`config.mk`:
```
export PLATFORM = asap7
export DESIGN_NAME = line_sum_sched_flat
export DESIGN_NICKNAME = d
export VERILOG_FILES = /design/src/rtl/line_sum_sched_if.sv /design/src/rtl/line_sum_sched.sv /design/src/flat_wrapper.sv
export SDC_FILE = /design/constraint.sdc
export NUM_CORES = 1
export LEC_CHECK = 0
export BUFFER_PORTS_ARGS = -buffer_cell BUFx2_ASAP7_75t_R
export CORE_ASPECT_RATIO = 1.2
export CORE_UTILIZATION = 43
export CORNER = BC
export CTS_CLUSTER_DIAMETER = 40
export CTS_CLUSTER_SIZE = 16
export DETAILED_ROUTE_END_ITERATION = 7
export PLACE_DENSITY = 0.64
export RECOVER_POWER = 100
export SYNTH_ARGS = -nofsm -noshare
export SYNTH_HDL_FRONTEND = slang
export SYNTH_SLANG_ARGS = --single-unit
export TNS_END_PERCENT = 20
```
`constraint.sdc`:
```
# times in ps, capacitances in fF
create_clock -name sys_clk -period 630 [get_ports sys_clk]
set_input_delay 63 -clock sys_clk [delete_from_list [all_inputs] [get_ports sys_clk]]
set_output_delay 63 -clock sys_clk [all_outputs]
set_load 5 [all_outputs]
```
`src/rtl/line_sum_sched_if.sv`:
```
// ---------------------------------------------------------------------------
// line_sum_sched_if
//   Bundles every handshake and bus signal of the 3-row column-sum sequencer:
//   the uart_rx byte input, both line-FIFO ports, the uart_tx send handshake
//   and the frame status outputs.
//
//   Handshake semantics (the only place they are written down):
//     rx_valid/rx_data : level from uart_rx; each rising edge of rx_valid is
//                        exactly one byte, and rx_data is stable while
//                        rx_valid is high.
//     fifoN_wr_en      : one-cycle write strobe, fifoN_din is valid with it.
//     fifoN_rd_en      : one-cycle read strobe, fifoN_dout is valid on the
//                        following cycle (non-FWFT, 1-cycle read latency).
//     tx_en/tx_busy    : tx_en is a one-cycle send pulse, asserted only when
//                        tx_busy was low on the previous cycle. tx_data holds
//                        its value until the next send.
//     frame_done       : one-cycle pulse when a frame's FIFO drain finishes.
//     ovf              : sticky until reset; a byte or a sum was dropped.
//
//   master : the sequencer (drives both FIFOs and the tx handshake)
//   slave  : the environment (uart_rx, FIFOs, uart_tx)
// ---------------------------------------------------------------------------
interface line_sum_sched_if;
   logic [7:0] rx_data;
   logic       rx_valid;

   logic       fifo1_wr_en;
   logic [7:0] fifo1_din;
   logic       fifo1_rd_en;
   logic [7:0] fifo1_dout;

   logic       fifo2_wr_en;
   logic [7:0] fifo2_din;
   logic       fifo2_rd_en;
   logic [7:0] fifo2_dout;

   logic [7:0] tx_data;
   logic       tx_en;
   logic       tx_busy;

   logic       frame_done;
   logic       ovf;

   modport master (
      input  rx_data, rx_valid,
      output fifo1_wr_en, fifo1_din, fifo1_rd_en,
      input  fifo1_dout,
      output fifo2_wr_en, fifo2_din, fifo2_rd_en,
      input  fifo2_dout,
      output tx_data, tx_en,
      input  tx_busy,
      output frame_done, ovf
   );

   modport slave (
      output rx_data, rx_valid,
      input  fifo1_wr_en, fifo1_din, fifo1_rd_en,
      output fifo1_dout,
      input  fifo2_wr_en, fifo2_din, fifo2_rd_en,
      output fifo2_dout,
      input  tx_data, tx_en,
      output tx_busy,
      input  frame_done, ovf
   );
endinterface

```
`src/rtl/line_sum_sched.sv`:
```
// ---------------------------------------------------------------------------
// line_sum_sched
//   Sequencer for the 3-row column-sum datapath. Bytes of a ROW x COL frame
//   arrive from uart_rx in row-major order. Two external line FIFOs act as
//   row-delay buffers: FIFO1 holds row r-2, FIFO2 holds row r-1. For every
//   byte of rows 2..ROW-1 the column sum of rows r-2, r-1 and r is sent to
//   uart_tx. After the last byte the FIFOs are drained so the next frame
//   starts with both of them empty.
//
//   Optional feature macro: SUM_SAT_EN
//     defined   : result saturates to 8'hFF when the 10-bit sum exceeds 255
//     undefined : result is the low 8 bits of the sum (wraps modulo 256)
//
//   state_dbg encoding: 0 FILL1, 1 FILL2, 2 SUM, 3 FLUSH.
// ---------------------------------------------------------------------------
module line_sum_sched #(
   parameter int ROW = 6,
   parameter int COL = 5
) (
   input  logic             sys_clk,
   input  logic             rst_n,
   line_sum_sched_if.master bus,
   output logic [1:0]       state_dbg
);

   localparam int MAXD = (ROW > COL) ? ROW : COL;
   localparam int CW   = $clog2(MAXD) + 1;

`ifdef SUM_SAT_EN
   localparam logic SAT_EN = 1'b1;
`else
   localparam logic SAT_EN = 1'b0;
`endif

   typedef enum logic [1:0] {
      FILL1 = 2'd0,
      FILL2 = 2'd1,
      SUM   = 2'd2,
      FLUSH = 2'd3
   } state_t;

   state_t        state;

   // rx_valid synchroniser and edge detector
   logic          rx_s1;
   logic          rx_s2;
   logic          rx_s3;
   logic          rx_edge;

   // accept / drop decision for the current edge
   logic          pipe_busy;
   logic          accept;
   logic          drop_byte;

   // frame position
   logic [CW-1:0] row_cnt;
   logic [CW-1:0] col_cnt;
   logic [CW-1:0] col_nxt;
   logic          row_wrap;

   // SUM pipeline: p1 = FIFO read issued, p2 = FIFO data valid,
   // p3 = folded sum ready for the pending register
   logic [7:0]    byte_q;
   logic          p1;
   logic          p2;
   logic          p3;
   logic [9:0]    sum_q;
   logic [7:0]    result;

   // one-deep output queue in front of uart_tx
   logic          pend_v;
   logic [7:0]    pend_d;
   logic          drop_sum;

   // Reduce the 10-bit column sum to the 8-bit value sent to uart_tx.
   function automatic logic [7:0] fold_sum(input logic [9:0] s);
      logic [7:0] r;
      if (SAT_EN && (s[9:8] != 2'b00))
         r = 8'hFF;
      else
         r = s[7:0];
      return r;
   endfunction

   assign rx_edge   = rx_s2 & ~rx_s3;
   assign pipe_busy = p1 | p2 | p3;
   assign state_dbg = state;
   assign result    = fold_sum(sum_q);
   assign drop_sum  = p3 && pend_v && bus.tx_busy;

   // An edge is taken in the fill rows unconditionally, in the sum rows only
   // when the previous byte has left the pipeline, and never while flushing.
   always_comb begin
      accept = 1'b0;
      case (state)
         FILL1:   accept = rx_edge;
         FILL2:   accept = rx_edge;
         SUM:     accept = rx_edge && !pipe_busy;
         default: accept = 1'b0;
      endcase
      drop_byte = rx_edge && !accept;
   end

   // Next column index and end-of-row flag for an accepted byte.
   always_comb begin
      row_wrap = (col_cnt == CW'(COL - 1));
      col_nxt  = row_wrap ? '0 : col_cnt + CW'(1);
   end

   // Two-flop synchroniser on rx_valid plus a third flop for edge detection.
   always_ff @(posedge sys_clk or negedge rst_n) begin
      if (!rst_n) begin
         rx_s1 <= 1'b0;
         rx_s2 <= 1'b0;
         rx_s3 <= 1'b0;
      end else begin
         rx_s1 <= bus.rx_valid;
         rx_s2 <= rx_s1;
         rx_s3 <= rx_s2;
      end
   end

   // Main sequencer: frame position, FIFO strobes, drain and frame_done.
   always_ff @(posedge sys_clk or negedge rst_n) begin
      if (!rst_n) begin
         state           <= FILL1;
         row_cnt         <= '0;
         col_cnt         <= '0;
         byte_q          <= 8'd0;
         p1              <= 1'b0;
         bus.fifo1_wr_en <= 1'b0;
         bus.fifo1_din   <= 8'd0;
         bus.fifo1_rd_en <= 1'b0;
         bus.fifo2_wr_en <= 1'b0;
         bus.fifo2_din   <= 8'd0;
         bus.fifo2_rd_en <= 1'b0;
         bus.frame_done  <= 1'b0;
      end else begin
         bus.fifo1_wr_en <= 1'b0;
         bus.fifo2_wr_en <= 1'b0;
         bus.fifo1_rd_en <= 1'b0;
         bus.fifo2_rd_en <= 1'b0;
         bus.frame_done  <= 1'b0;
         p1              <= 1'b0;

         // Row shift: r-1 moves down into FIFO1, the current byte into FIFO2.
         if (p2) begin
            bus.fifo1_wr_en <= 1'b1;
            bus.fifo1_din   <= bus.fifo2_dout;
            bus.fifo2_wr_en <= 1'b1;
            bus.fifo2_din   <= byte_q;
         end

         case (state)
            FILL1: begin
               if (accept) begin
                  bus.fifo1_wr_en <= 1'b1;
                  bus.fifo1_din   <= bus.rx_data;
                  byte_q          <= bus.rx_data;
                  col_cnt         <= col_nxt;
                  if (row_wrap) begin
                     row_cnt <= row_cnt + CW'(1);
                     state   <= FILL2;
                  end
               end
            end

            FILL2: begin
               if (accept) begin
                  bus.fifo2_wr_en <= 1'b1;
                  bus.fifo2_din   <= bus.rx_data;
                  byte_q          <= bus.rx_data;
                  col_cnt         <= col_nxt;
                  if (row_wrap) begin
                     row_cnt <= row_cnt + CW'(1);
                     state   <= SUM;
                  end
               end
            end

            SUM: begin
               if (accept) begin
                  bus.fifo1_rd_en <= 1'b1;
                  bus.fifo2_rd_en <= 1'b1;
                  byte_q          <= bus.rx_data;
                  p1              <= 1'b1;
                  col_cnt         <= col_nxt;
                  if (row_wrap) begin
                     if (row_cnt == CW'(ROW - 1)) begin
                        row_cnt <= '0;
                        state   <= FLUSH;
                     end else begin
                        row_cnt <= row_cnt + CW'(1);
                     end
                  end
               end
            end

            FLUSH: begin
               // Wait for the last row shift to land, then read COL entries
               // from both FIFOs; col_cnt counts the reads issued.
               if (!pipe_busy) begin
                  if (col_cnt == CW'(COL)) begin
                     col_cnt        <= '0;
                     bus.frame_done <= 1'b1;
                     state          <= FILL1;
                  end else begin
                     bus.fifo1_rd_en <= 1'b1;
                     bus.fifo2_rd_en <= 1'b1;
                     col_cnt         <= col_cnt + CW'(1);
                  end
               end
            end

            default: state <= FILL1;
         endcase
      end
   end

   // Sum pipeline: add the two delayed rows to the current byte when the
   // FIFO data is valid, then hand the folded result to the output queue.
   always_ff @(posedge sys_clk or negedge rst_n) begin
      if (!rst_n) begin
         p2    <= 1'b0;
         p3    <= 1'b0;
         sum_q <= 10'd0;
      end else begin
         p2 <= p1;
         p3 <= p2;
         if (p2) begin
            sum_q <= {2'b00, bus.fifo1_dout} + {2'b00, bus.fifo2_dout}
                   + {2'b00, byte_q};
         end
      end
   end

   // Output queue: send the pending sum when uart_tx is idle; a sum arriving
   // while the queue is still blocked is dropped and flagged.
   always_ff @(posedge sys_clk or negedge rst_n) begin
      if (!rst_n) begin
         pend_v      <= 1'b0;
         pend_d      <= 8'd0;
         bus.tx_en   <= 1'b0;
         bus.tx_data <= 8'd0;
         bus.ovf     <= 1'b0;
      end else begin
         bus.tx_en <= 1'b0;
         if (pend_v && !bus.tx_busy) begin
            bus.tx_en   <= 1'b1;
            bus.tx_data <= pend_d;
            pend_v      <= 1'b0;
         end
         // A result landing on the cycle the queue empties is kept.
         if (p3 && !drop_sum) begin
            pend_v <= 1'b1;
            pend_d <= result;
         end
         if (drop_sum || drop_byte) begin
            bus.ovf <= 1'b1;
         end
      end
   end

endmodule
```
`src/flat_wrapper.sv`:
```
// flat-port wrapper written by rule: the top's interface ports become plain ports
module line_sum_sched_flat 
#(
   parameter int ROW = 6,
   parameter int COL = 5
)
  (sys_clk, rst_n, state_dbg, bus_rx_data, bus_rx_valid, bus_fifo1_wr_en, bus_fifo1_din, bus_fifo1_rd_en, bus_fifo1_dout, bus_fifo2_wr_en, bus_fifo2_din, bus_fifo2_rd_en, bus_fifo2_dout, bus_tx_data, bus_tx_en, bus_tx_busy, bus_frame_done, bus_ovf);
  line_sum_sched_if bus_i ();
  input  logic sys_clk;
  input  logic rst_n;
  output logic [1:0] state_dbg;
  input wire logic [$bits(bus_i.rx_data)-1:0] bus_rx_data;
  input wire logic [$bits(bus_i.rx_valid)-1:0] bus_rx_valid;
  output wire logic [$bits(bus_i.fifo1_wr_en)-1:0] bus_fifo1_wr_en;
  output wire logic [$bits(bus_i.fifo1_din)-1:0] bus_fifo1_din;
  output wire logic [$bits(bus_i.fifo1_rd_en)-1:0] bus_fifo1_rd_en;
  input wire logic [$bits(bus_i.fifo1_dout)-1:0] bus_fifo1_dout;
  output wire logic [$bits(bus_i.fifo2_wr_en)-1:0] bus_fifo2_wr_en;
  output wire logic [$bits(bus_i.fifo2_din)-1:0] bus_fifo2_din;
  output wire logic [$bits(bus_i.fifo2_rd_en)-1:0] bus_fifo2_rd_en;
  input wire logic [$bits(bus_i.fifo2_dout)-1:0] bus_fifo2_dout;
  output wire logic [$bits(bus_i.tx_data)-1:0] bus_tx_data;
  output wire logic [$bits(bus_i.tx_en)-1:0] bus_tx_en;
  input wire logic [$bits(bus_i.tx_busy)-1:0] bus_tx_busy;
  output wire logic [$bits(bus_i.frame_done)-1:0] bus_frame_done;
  output wire logic [$bits(bus_i.ovf)-1:0] bus_ovf;
  assign bus_i.rx_data = bus_rx_data;
  assign bus_i.rx_valid = bus_rx_valid;
  assign bus_fifo1_wr_en = bus_i.fifo1_wr_en;
  assign bus_fifo1_din = bus_i.fifo1_din;
  assign bus_fifo1_rd_en = bus_i.fifo1_rd_en;
  assign bus_i.fifo1_dout = bus_fifo1_dout;
  assign bus_fifo2_wr_en = bus_i.fifo2_wr_en;
  assign bus_fifo2_din = bus_i.fifo2_din;
  assign bus_fifo2_rd_en = bus_i.fifo2_rd_en;
  assign bus_i.fifo2_dout = bus_fifo2_dout;
  assign bus_tx_data = bus_i.tx_data;
  assign bus_tx_en = bus_i.tx_en;
  assign bus_i.tx_busy = bus_tx_busy;
  assign bus_frame_done = bus_i.frame_done;
  assign bus_ovf = bus_i.ovf;
  line_sum_sched #(.ROW(ROW), .COL(COL)) u_core (.sys_clk(sys_clk), .rst_n(rst_n), .bus(bus_i), .state_dbg(state_dbg));
endmodule
```
==> out/qor.csv, run 1 <==
metric,value,unit
outcome,"complete, no violations",
clk slew on worst S/H paths,16,ps
post-synthesis sequential area ratio,49.11,%
Final Slew Violations,0,
Crit Path Category,flop to flop,
routed vias,3533,
Setup WS post-layout,354.5,ps
"top cells by area, synth","DFFASRHQNx1 (49%), AO21x1 (7.0%), AND2x2 (6.4%)",
global-route wire length before repair,1655,µm
area share of the largest cell type after synthesis,49.11,%
TritonCTS clock tree,done,
CTS resizes,0,
Final #Nets,527,
P_leak,32.62,nW
hold crit path type,input pin to flop,
# IOs,61,
Layout area overhead,19.74,%
Chip Height,14.37,µm
Worst VDD drop,3.492,mV
Mapped Cells,363,
CTS max path bufs,2,
CP Capture Type,flop,
Worst-Skew Late Latency,47,ps
Num CTS Buffers,9,
post-DR wirelength/cell,1.740,µm
post-layout min period,275.5,ps
post-synthesis register bit count,71,
share of cells above drive strength 1,33.74,%
count of cell types in the netlist,34,
n_diodes,0,
Pwr Density,10690,nW/µm²
R2R depth,5,
Routed Antenna Nets,0,
"Avg Cell Area, Syn",0.1510,µm²
"Power, Total",0.7015,mW
post-DP HPWL,733.7,µm
gr usage total,7.320,%
Ys Warns,1,
Placeable Area,124.7,µm²
CTS sink count,71,
ys flop type,DFFASRHQNx1,
dpl ws,348.0,ps
CP required,664,ps
Die Wd,12.31,µm
Max-slew headroom,21.16,%
Fillers,683,
largest net degree at the start of global routing,72,
critical path arrival,309,ps
"critical path fanouts, max",31,
die area,176.8,µm²
Row Count,45,
hold path cells,1,
Tcrit/Tclk final,43.73,%
Post-CTS Setup Repair Bufs,0,
"FFs w/ async S/R, synth",100.0,%
Final Core Density,52.64,%
total gr overflow,0,
H-tree level count,3,
final-report setup violation count,0,
Mapped Area,54.81,µm²
"Hold Vio Cnt, Final",0,
Hold WS,13.94,ps
DRC viols,0,
hold buffer count at CTS,0,
vias in the first global route,3499,
DRT Pass-1 Iters,3,
Worst Tran Pin Value,252.3,ps
vias per cell,6.039,
RSZ-0062 raised after global routing,no,
routed wire length,1018,µm
clock root cell,BUFx4,
maxcap violations,0,
startpoint types,flop,
gp weighted congestion,0.5407,
Initial DRC Count,70,
Peak Freq,3.630,GHz
"area leader, netlist",DFFASRHQNx1,
port bufs,60,
Initial Util,43.96,%
TNS Setup,0,ps
clk_skew,2.886,ps
## flip-flops by register name, indices dropped and copies added, names as in the netlist, 2 cells and up
signal,cells
u_core.bus.fifo1_din,8
u_core.bus.tx_data,8
u_core.byte_q,8
u_core.row_cnt,4
u_core.bus.fifo2_din,8
u_core.col_cnt,4
u_core.sum_q,8
u_core.state_dbg,2
u_core.pend_d,8
## synthesized netlist by cell type (2+ instances only)
master	count
NOR2x1	7
NAND2x1	20
OA211x2	6
AOI211x1	12
DFFASRHQNx1	71
INVx1	54
AO21x1	44
OA21x2	14
AOI21x1	10
OAI21x1	5
AND2x4	2
OR3x1	4
AND3x1	8
AND4x1	4
AO32x1	2
XNOR2x2	13
INVx2	3
AND2x2	40
AND4x2	2
FAx1	8
XOR2x2	3
AND5x1	2
BUFx2	9
BUFx4f	3
OR2x2	8
## through the flow
step	area [µm²]	cells
floorplan	57.87	433
global placement	63.71	570
detailed placement	63.71	570
CTS	65.71	585
global route	65.62	585
finish	65.62	585
## path summary, 6_finish.rpt
path	slack, ps	from	endpoint
worst max-delay path	355	u_core.p2$_DFF_PN0_	u_core.sum_q[6]$_DFFE_PN0P_
worst min-delay path	14	bus_rx_valid	u_core.rx_s1$_DFF_PN0_
worst max register to register	355	u_core.p2$_DFF_PN0_	u_core.sum_q[6]$_DFFE_PN0P_
worst min register to register	32	u_core.rx_s1$_DFF_PN0_	u_core.rx_s2$_DFF_PN0_
max in group asynchronous	513	rst_n	u_core.rx_s2$_DFF_PN0_
min in group asynchronous	58	rst_n	u_core.bus.fifo1_din[4]$_DFF_PN0_
## worst max-delay path, stage by stage (launching register included)
cell	delay [ps]
DFFASRHQNx1	39
BUFx2	49
INVx1	92
OA21x2	41
OAI21x1	7
AO211x2	20
## metal layers
metal  up-vias  global-route usage, %  routed length [µm]
M2        1977                  15.35                 380
M1        1348                      -                   -
M3         176                  14.97                 520
M6           0                      0                   0
M7           -                      0                   0
M4          32                  3.167                  88
M5           0                  2.315                  29
## where the power goes
part | total, mW | switching [mW] | internal (mW)
combinational | 0.305 | 0.158 | 0.147
sequential | 0.259 | 0.0375 | 0.221
clock | 0.138 | 0.0588 | 0.0794
total | 0.702 | 0.254 | 0.447
## final cells by class
| type | count | area (µm²) | share of cell area (%) |
|---|---|---|---|
| multi-input combinational | 220 | 24.04 | 36.64 |
| tap | 90 | 2.624 | 3.999 |
| tie | 71 | 3.106 | 4.732 |
| sequential | 71 | 26.91 | 41.01 |
| clock buffer | 14 | 1.925 | 2.933 |
| inverter | 57 | 2.493 | 3.799 |
| clock inverter | 1 | 0.07290 | 0.1111 |
| timing repair buffer | 61 | 4.447 | 6.776 |
## cell usage in the layout, fill, tap and decap left out, types with 2 or more instances in the layout
cell type / netlist / final
XOR2x2: 3 / 3
NAND2x1: 20 / 20
AND2x2: 40 / 40
AND2x4: 2 / 2
OR3x1: 4 / 4
BUFx12: 0 / 4
FAx1: 8 / 8
OAI21x1: 5 / 5
BUFx4: 0 / 9
AND5x1: 2 / 2
AND4x1: 4 / 5
OA211x2: 6 / 6
DFFASRHQNx1: 71 / 71
AND3x1: 8 / 8
OA21x2: 14 / 14
TIEHIx1: 1 / 71
AO21x1: 44 / 44
AOI21x1: 10 / 10
BUFx2: 9 / 62
INVx1: 54 / 57
AO32x1: 2 / 2
OR2x2: 8 / 8
NOR2x1: 7 / 7
XNOR2x2: 13 / 13
AOI211x1: 12 / 12
## cells by family after synthesis
logic type	synth area share, %
AOI/OAI and AO/OA	19.79
buffers and inverters	6.890
other	0.07981
adders and majority gates	3.219
and+or+nand+nor	16.23
xor gates and xnor gates	4.682
DFF	49.11
(Power assumes the default switching activity.)
==> inputs of run 2 (changes only) <==
- ABC_AREA: unset -> 1
- PLACE_DENSITY: 0.64 -> 0.67
- clock period: 630 -> 250 ps (I/O delays scaled with it)
==> out/qor.csv, run 2 <==
metric,value,unit,change
Num CTS Buffers,9,,unchanged
complex-gate fraction of the synthesized area,17.04,%,was 19.79%
Placeable Area,124.0,µm²,was 124.7 µm²
"FFs w/ async S/R, synth",100.0,%,unchanged
H-tree level count,3,,unchanged
n_diodes,0,,unchanged
hold crit path type,input pin to flop,,unchanged
post-synthesis sequential area ratio,49.37,%,was 49.11%
Crit Path Category,flop to flop,,unchanged
global-route wire length before repair,1582,µm,was 1655 µm
Worst-Skew Late Latency,46,ps,was 47 ps
R2R Setup Slk,18,ps,was 355 ps
R2R depth,9,,was 5
outcome,"complete, no violations",,unchanged
dpl ws,-14.33,ps,was 348.0 ps
Mapped Cells,377,,was 363
most frequent cells in the layout,"INVx1 (81), BUFx2 (80), DFFASRHQNx1 (71), TIEHIx1 (71), NOR2x1 (48)",,"was DFFASRHQNx1 (71), TIEHIx1 (71), BUFx2 (62)"
Hold EP,u_core.bus.fifo1_din[1]$_DFF_PN0_,,was u_core.rx_s1$_DFF_PN0_
Simple-Gate Fraction of Synth Area,17.54,%,was 16.23%
share of cells above drive strength 1,25.66,%,was 33.74%
clock root cell,BUFx4,,unchanged
Chip Height,14.33,µm,was 14.37 µm
# IOs,61,,unchanged
gr usage total,6.900,%,was 7.320%
hold path cells,3,,was 1
Routed Antenna Nets,0,,unchanged
critical path arrival,264,ps,was 309 ps
Worst VDD drop,4.984,mV,was 3.492 mV
vias per cell,5.720,,was 6.039
Row Count,45,,unchanged
"Hold Vio Cnt, Final",0,,unchanged
Pwr Density,23110,nW/µm²,was 10690 nW/µm²
Hold WS,3.221,ps,was 13.94 ps
worst hold path startpoint,bus_fifo2_dout[1],,was bus_rx_valid
CTS max path bufs,2,,unchanged
Initial Util,43.96,%,about the same
P_leak,30.92,nW,was 32.62 nW
die area,176.0,µm²,was 176.8 µm²
routed vias,3569,,was 3533
final-report setup violation count,0,,unchanged
Ys Warns,1,,unchanged
Max-slew headroom,28.30,%,was 21.16%
total gr overflow,0,,unchanged
Peak Freq,4.305,GHz,was 3.630 GHz
vias in the first global route,3552,,was 3499
CTS resizes,0,,unchanged
Mapped Area,54.52,µm²,was 54.81 µm²
"area leader, netlist",DFFASRHQNx1,,unchanged
post-synthesis register bit count,71,,unchanged
DRC viols,0,,unchanged
Final Slew Violations,0,,unchanged
RSZ-0062 raised after global routing,no,,unchanged
CP Capture Type,flop,,unchanged
largest family of logic cells by synthesized area,simple AND/OR/NAND/NOR gates,,was compound AO/OA/AOI/OAI gates
port bufs,60,,unchanged
adder-cell share of the synthesized area,2.995,%,was 3.219%
"Avg Cell Area, Syn",0.1446,µm²,was 0.1510 µm²
clk slew on worst S/H paths,17,ps,was 16 ps
count of cell types in the netlist,33,,was 34
Setup WS post-layout,17.69,ps,was 354.5 ps
reg2reg start,u_core.byte_q[2]$_DFFE_PN0P_,,was u_core.p2$_DFF_PN0_
CTS sink count,71,,unchanged
startpoint types,flop,,unchanged
post-DR wirelength/cell,1.532,µm,was 1.740 µm
gp weighted congestion,0.5323,,was 0.5407
Final #Nets,565,,was 527
TritonCTS clock tree,done,,unchanged
ys flop type,DFFASRHQNx1,,unchanged
"top cells by area, synth","DFFASRHQNx1 (49%), NOR2x1 (7.1%), INVx1 (6.4%)",,"was DFFASRHQNx1 (49%), AO21x1 (7.0%), AND2x2 (6.4%)"
maxcap violations,0,,unchanged
CP required,281,ps,was 664 ps
TNS Setup,0,ps,unchanged
fraction of synthesized cell area in xor and xnor cells,4.440,%,was 4.682%
"top cells by count, synth","INVx1 (80), DFFASRHQNx1 (71), NOR2x1 (44), AO21x1 (31), NAND2x1 (22)",,"was DFFASRHQNx1 (71), INVx1 (54), AO21x1 (44), AND2x2 (40), NAND2x1 (20)"
most common cell in the netlist,INVx1,,was DFFASRHQNx1
"critical path fanouts, max",3,,was 31
Die Wd,12.28,µm,was 12.31 µm
post-DP HPWL,723.9,µm,was 733.7 µm
reg2reg end,u_core.sum_q[7]$_DFFE_PN0P_,,was u_core.sum_q[6]$_DFFE_PN0P_
largest net degree at the start of global routing,72,,unchanged
Initial DRC Count,100,,was 70
area share of the largest cell type after synthesis,49.37,%,was 49.11%
Tcrit/Tclk final,92.92,%,was 43.73%
DRT Pass-1 Iters,4,,was 3
post-layout min period,232.3,ps,was 275.5 ps
Layout area overhead,22.95,%,was 19.74%
routed wire length,956,µm,was 1018 µm
Worst Tran Pin Value,229.4,ps,was 252.3 ps
clk_skew,2.820,ps,was 2.886 ps
"most common cell after layout, fill and taps aside",INVx1,,
==> run 2: changes by cell type in the layout (fill, tap and decap cells not counted), sizes merged, moves of 12 or more <==
| cell | before | now |
|---|---|---|
| NOR2 | 7 | 48 |
| AND2 | 42 | 11 |
| INV | 58 | 84 |
| BUF | 75 | 97 |
| AOI211 | 12 | 0 |
==> run 2: layout make-up <==
cell class,instances,area [µm²]
timing repair buffer,82,6.036
fill,690,56.98
tie,71,3.106
tap,90,2.624
sequential,71,26.91
inverter,83,3.674
clock buffer,15,1.939
clock inverter,1,0.07290
multi-input combinational,211,22.66
==> run 2: power by group <==
| part | leakage [nW] | internal [mW] | switching [mW] |
|---|---|---|---|
| Combinational | 21.1 | 0.271 | 0.363 |
| Sequential | 8.14 | 0.500 | 0.0707 |
| Clock | 1.66 | 0.196 | 0.148 |
==> run 2: worst max path at each step <==
| stage | slack, ps | to | start |
|---|---|---|---|
| 5_1_grt | 7 | u_core.sum_q[7]$_DFFE_PN0P_ | u_core.byte_q[2]$_DFFE_PN0P_ |
| 2_1_floorplan | 3 | u_core.sum_q[7]$_DFFE_PN0P_ | u_core.byte_q[2]$_DFFE_PN0P_ |
| 6_report | 18 | u_core.sum_q[7]$_DFFE_PN0P_ | u_core.byte_q[2]$_DFFE_PN0P_ |
| 3_5_place_dp | -14 | u_core.sum_q[7]$_DFFE_PN0P_ | u_core.byte_q[2]$_DFFE_PN0P_ |
| 3_3_place_gp | -6 | u_core.sum_q[7]$_DFFE_PN0P_ | u_core.byte_q[2]$_DFFE_PN0P_ |
| 4_1_cts | 19 | u_core.sum_q[7]$_DFFE_PN0P_ | u_core.byte_q[4]$_DFFE_PN0P_ |
==> run 2: kinds of logic after synthesis <==
family / count (synthesis)
flops: 71
buf+inv: 94
fa+ha+maj: 8
xor+xnor: 15
simple gates: 104
compound gates: 84
other cells: 1
==> run 2: per-stage QoR <==
stage | utilization, % | instances | power (mW) | cell area [µm²]
detailed placement | 51.84 | 593 | 1.213 | 64.28
floorplan | - | 447 | 1.084 | 57.58
CTS | 54.37 | 624 | 1.563 | 67.42
finish | 54.05 | 624 | 1.549 | 67.02
global placement | 51.84 | 593 | 1.205 | 64.28
global route | 54.05 | 624 | 1.601 | 67.02
==> run 2: critical path, stage by stage, from the launching register on <==
cell,delay [ps]
DFFASRHQNx1,46
INVx1,17
FAx1,45
BUFx2,20
FAx1,18
INVx1,16
NOR3x1,15
OAI21x1,11
XOR2x2,21
OAI21x1,8
==> run 2: timing repair <==
item | 4_1_cts | 5_1_grt
endpoints found under the setup margin | 2 | 0
setup buffers | 2 | 0
endpoints found under the hold margin | 41 | 0
hold buffers | 13 | 0
==> run 2: layer usage <==
layer,track usage [%],routed length (µm)
M2,14.60,348
M6,0,0
M3,14.04,484
M7,0,0
M5,2.613,27
M4,2.529,97
==> inputs of run 3 (changes only) <==
--- a/config.mk
+++ b/config.mk
@@ -10,2 +10,3 @@
 export CORE_ASPECT_RATIO = 1.2
+export CORE_MARGIN = 0.5
 export CORE_UTILIZATION = 43
--- a/constraint.sdc
+++ b/constraint.sdc
@@ -4,2 +4,2 @@
 set_output_delay 25 -clock sys_clk [all_outputs]
-set_load 5 [all_outputs]
+set_load 0.5 [all_outputs]
==> out/qor.csv, run 3 (same netlist as run 2, synthesis figures left out) <==
metric,value,unit,change
Fillers,659,,was 690
Setup WS post-layout,10.28,ps,was 17.69 ps
Final Cell Area,67.14,µm²,was 67.02 µm²
P_leak,31.14,nW,was 30.92 nW
worst hold path startpoint,bus_fifo1_dout[0],,was bus_fifo2_dout[1]
die area,150.4,µm²,was 176.0 µm²
vias in the first global route,3465,,was 3552
Worst VDD drop,5.258,mV,was 4.984 mV
Final Slew Violations,0,,unchanged
Hold EP,u_core.sum_q[0]$_DFFE_PN0P_,,was u_core.bus.fifo1_din[1]$_DFF_PN0_
# IOs,61,,unchanged
n_diodes,0,,unchanged
M4 usage,2.379,%,was 2.529%
global-route wire length before repair,1503,µm,was 1582 µm
port bufs,60,,unchanged
Peak Freq,4.172,GHz,was 4.305 GHz
RSZ-0062 raised after global routing,no,,unchanged
M3 Use GR,16.09,%,was 14.04%
post-placement cell area,64.34,µm²,was 64.28 µm²
R2R Setup Slk,10,ps,was 18 ps
Worst-Skew Late Latency,47,ps,was 46 ps
startpoint types,flop,,unchanged
"Hold Vio Cnt, Final",0,,unchanged
Tcrit/Tclk final,95.89,%,was 92.92%
Die Wd,11.28,µm,was 12.28 µm
reg2reg start,u_core.byte_q[1]$_DFFE_PN0P_,,was u_core.byte_q[2]$_DFFE_PN0P_
DRT Pass-1 Iters,4,,unchanged
Worst Tran Pin Value,232.4,ps,was 229.4 ps
TritonCTS clock tree,done,,unchanged
M2 global-route usage,17.72,%,was 14.60%
Final #Nets,566,,was 565
most frequent cells in the layout,"INVx1 (81), BUFx2 (77), DFFASRHQNx1 (71), TIEHIx1 (71), NOR2x1 (48)",,"was INVx1 (81), BUFx2 (80), DFFASRHQNx1 (71), TIEHIx1 (71), NOR2x1 (48)"
"critical path fanouts, max",3,,unchanged
R2R depth,8,,was 9
post-DP HPWL,675.2,µm,was 723.9 µm
DRC viols,0,,unchanged
outcome,"complete, no violations",,unchanged
reg2reg end,u_core.sum_q[7]$_DFFE_PN0P_,,unchanged
final-report setup violation count,0,,unchanged
Layout area overhead,23.16,%,was 22.95%
Num CTS Buffers,9,,unchanged
gp weighted congestion,0.5287,,was 0.5323
CTS max path bufs,2,,unchanged
H-tree level count,3,,unchanged
maxcap violations,0,,unchanged
CP required,282,ps,was 281 ps
register area,26.91,µm²,unchanged
Placeable Area,124.0,µm²,unchanged
Row Count,45,,unchanged
Chip Height,13.33,µm,was 14.33 µm
hold crit path type,input pin to flop,,unchanged
clk slew on worst S/H paths,17,ps,about the same
Initial Util,43.96,%,unchanged
routed vias,3602,,was 3569
"most common cell after layout, fill and taps aside",INVx1,,unchanged
dpl ws,-10.66,ps,was -14.33 ps
post-layout min period,239.7,ps,was 232.3 ps
routed wire length,899,µm,was 956 µm
Routed Antenna Nets,0,,unchanged
Pwr Density,21500,nW/µm²,was 23110 nW/µm²
post-DR wirelength/cell,1.441,µm,was 1.532 µm
clock root cell,BUFx4,,unchanged
CP Capture Type,flop,,unchanged
hold path cells,3,,unchanged
largest net degree at the start of global routing,72,,unchanged
Crit Path Category,flop to flop,,unchanged
Most Crowded Layer GR,M2,,unchanged
Max-slew headroom,27.37,%,was 28.30%
CTS sink count,71,,unchanged
gr usage total,7.896,%,was 6.900%
clk_skew,3.065,ps,was 2.820 ps
share of cells above drive strength 1,25.84,%,was 25.66%
total gr overflow,0,,unchanged
vias per cell,5.772,,was 5.720
Initial DRC Count,69,,was 100
area of the multi-input gates,22.67,µm²,was 22.66 µm²
critical path arrival,272,ps,was 264 ps
[run 3: worst max-delay path: stages, from the launching register on]
cell and delay (ps):
DFFASRHQNx1 53, FAx1 54, NAND2x1 25, FAx1 22, INVx1 16, NOR3x1 15, OAI21x1 11, XOR2x2 21
OAI21x1 8
[run 3: worst max path at each step]
| stage | start | to | slack, ps | cells after the start |
|---|---|---|---|---|
| global route | u_core.byte_q[1]$_DFFE_PN0P_ | u_core.sum_q[7]$_DFFE_PN0P_ | 4 | 8 |
| global placement | u_core.byte_q[2]$_DFFE_PN0P_ | u_core.sum_q[7]$_DFFE_PN0P_ | -6 | 8 |
| detailed placement | u_core.byte_q[2]$_DFFE_PN0P_ | u_core.sum_q[7]$_DFFE_PN0P_ | -11 | 8 |
| finish | u_core.byte_q[1]$_DFFE_PN0P_ | u_core.sum_q[7]$_DFFE_PN0P_ | 10 | 8 |
| CTS | u_core.byte_q[1]$_DFFE_PN0P_ | u_core.sum_q[7]$_DFFE_PN0P_ | 10 | 8 |
| floorplan | u_core.byte_q[2]$_DFFE_PN0P_ | u_core.sum_q[7]$_DFFE_PN0P_ | 3 | 8 |
[run 3: per-layer routing]
| metal | routed length, µm | vias up |
|---|---|---|
| M7 | 0 | - |
| M1 | - | 1397 |
| M6 | 0 | 0 |
| M5 | 20 | 0 |
| M2 | 341 | 1974 |
| M3 | 456 | 203 |
| M4 | 80 | 28 |
[run 3: report_power, final]
group	total, mW	switching [mW]	leakage [nW]	internal (mW)
Sequential	0.571	0.0705	8.14	0.500
Clock	0.336	0.149	1.60	0.187
Combinational	0.537	0.269	21.4	0.268
[run 3: layout make-up]
class,count,share of cell area [%]
Sequential cell,71,40.09
Multi-Input combinational cell,211,33.77
Timing Repair Buffer,83,9.229
Inverter,83,5.472
Tie cell,71,4.625
Tap cell,90,3.909
Clock buffer,14,2.758
Clock inverter,1,0.1520
[run 3: repair_timing]
item / 4_1_cts / 5_1_grt
endpoints found under the setup margin: 2 / 0
hold buffers: 13 / 1
hold endpoints to repair: 37 / 1
resized for setup: 0 / 0
setup buffers: 2 / 0
[run 3: stage by stage]
| stage | power [mW] | TNS, ps | hold slack [ps] | std cells | utilization (%) |
|---|---|---|---|---|---|
| 2_1_floorplan | 0.9922 | 0 | 8.097 | 447 | - |
| 3_3_place_gp | 1.108 | -8.268 | 26.12 | 593 | 51.89 |
| 3_5_place_dp | 1.113 | -18.59 | 26.31 | 593 | 51.89 |
| 4_1_cts | 1.453 | 0 | 1.460 | 623 | 54.37 |
| 5_1_grt | 1.494 | 0 | 1.217 | 624 | 54.14 |
| 6_report | 1.443 | 0 | 3.932 | 624 | 54.14 |
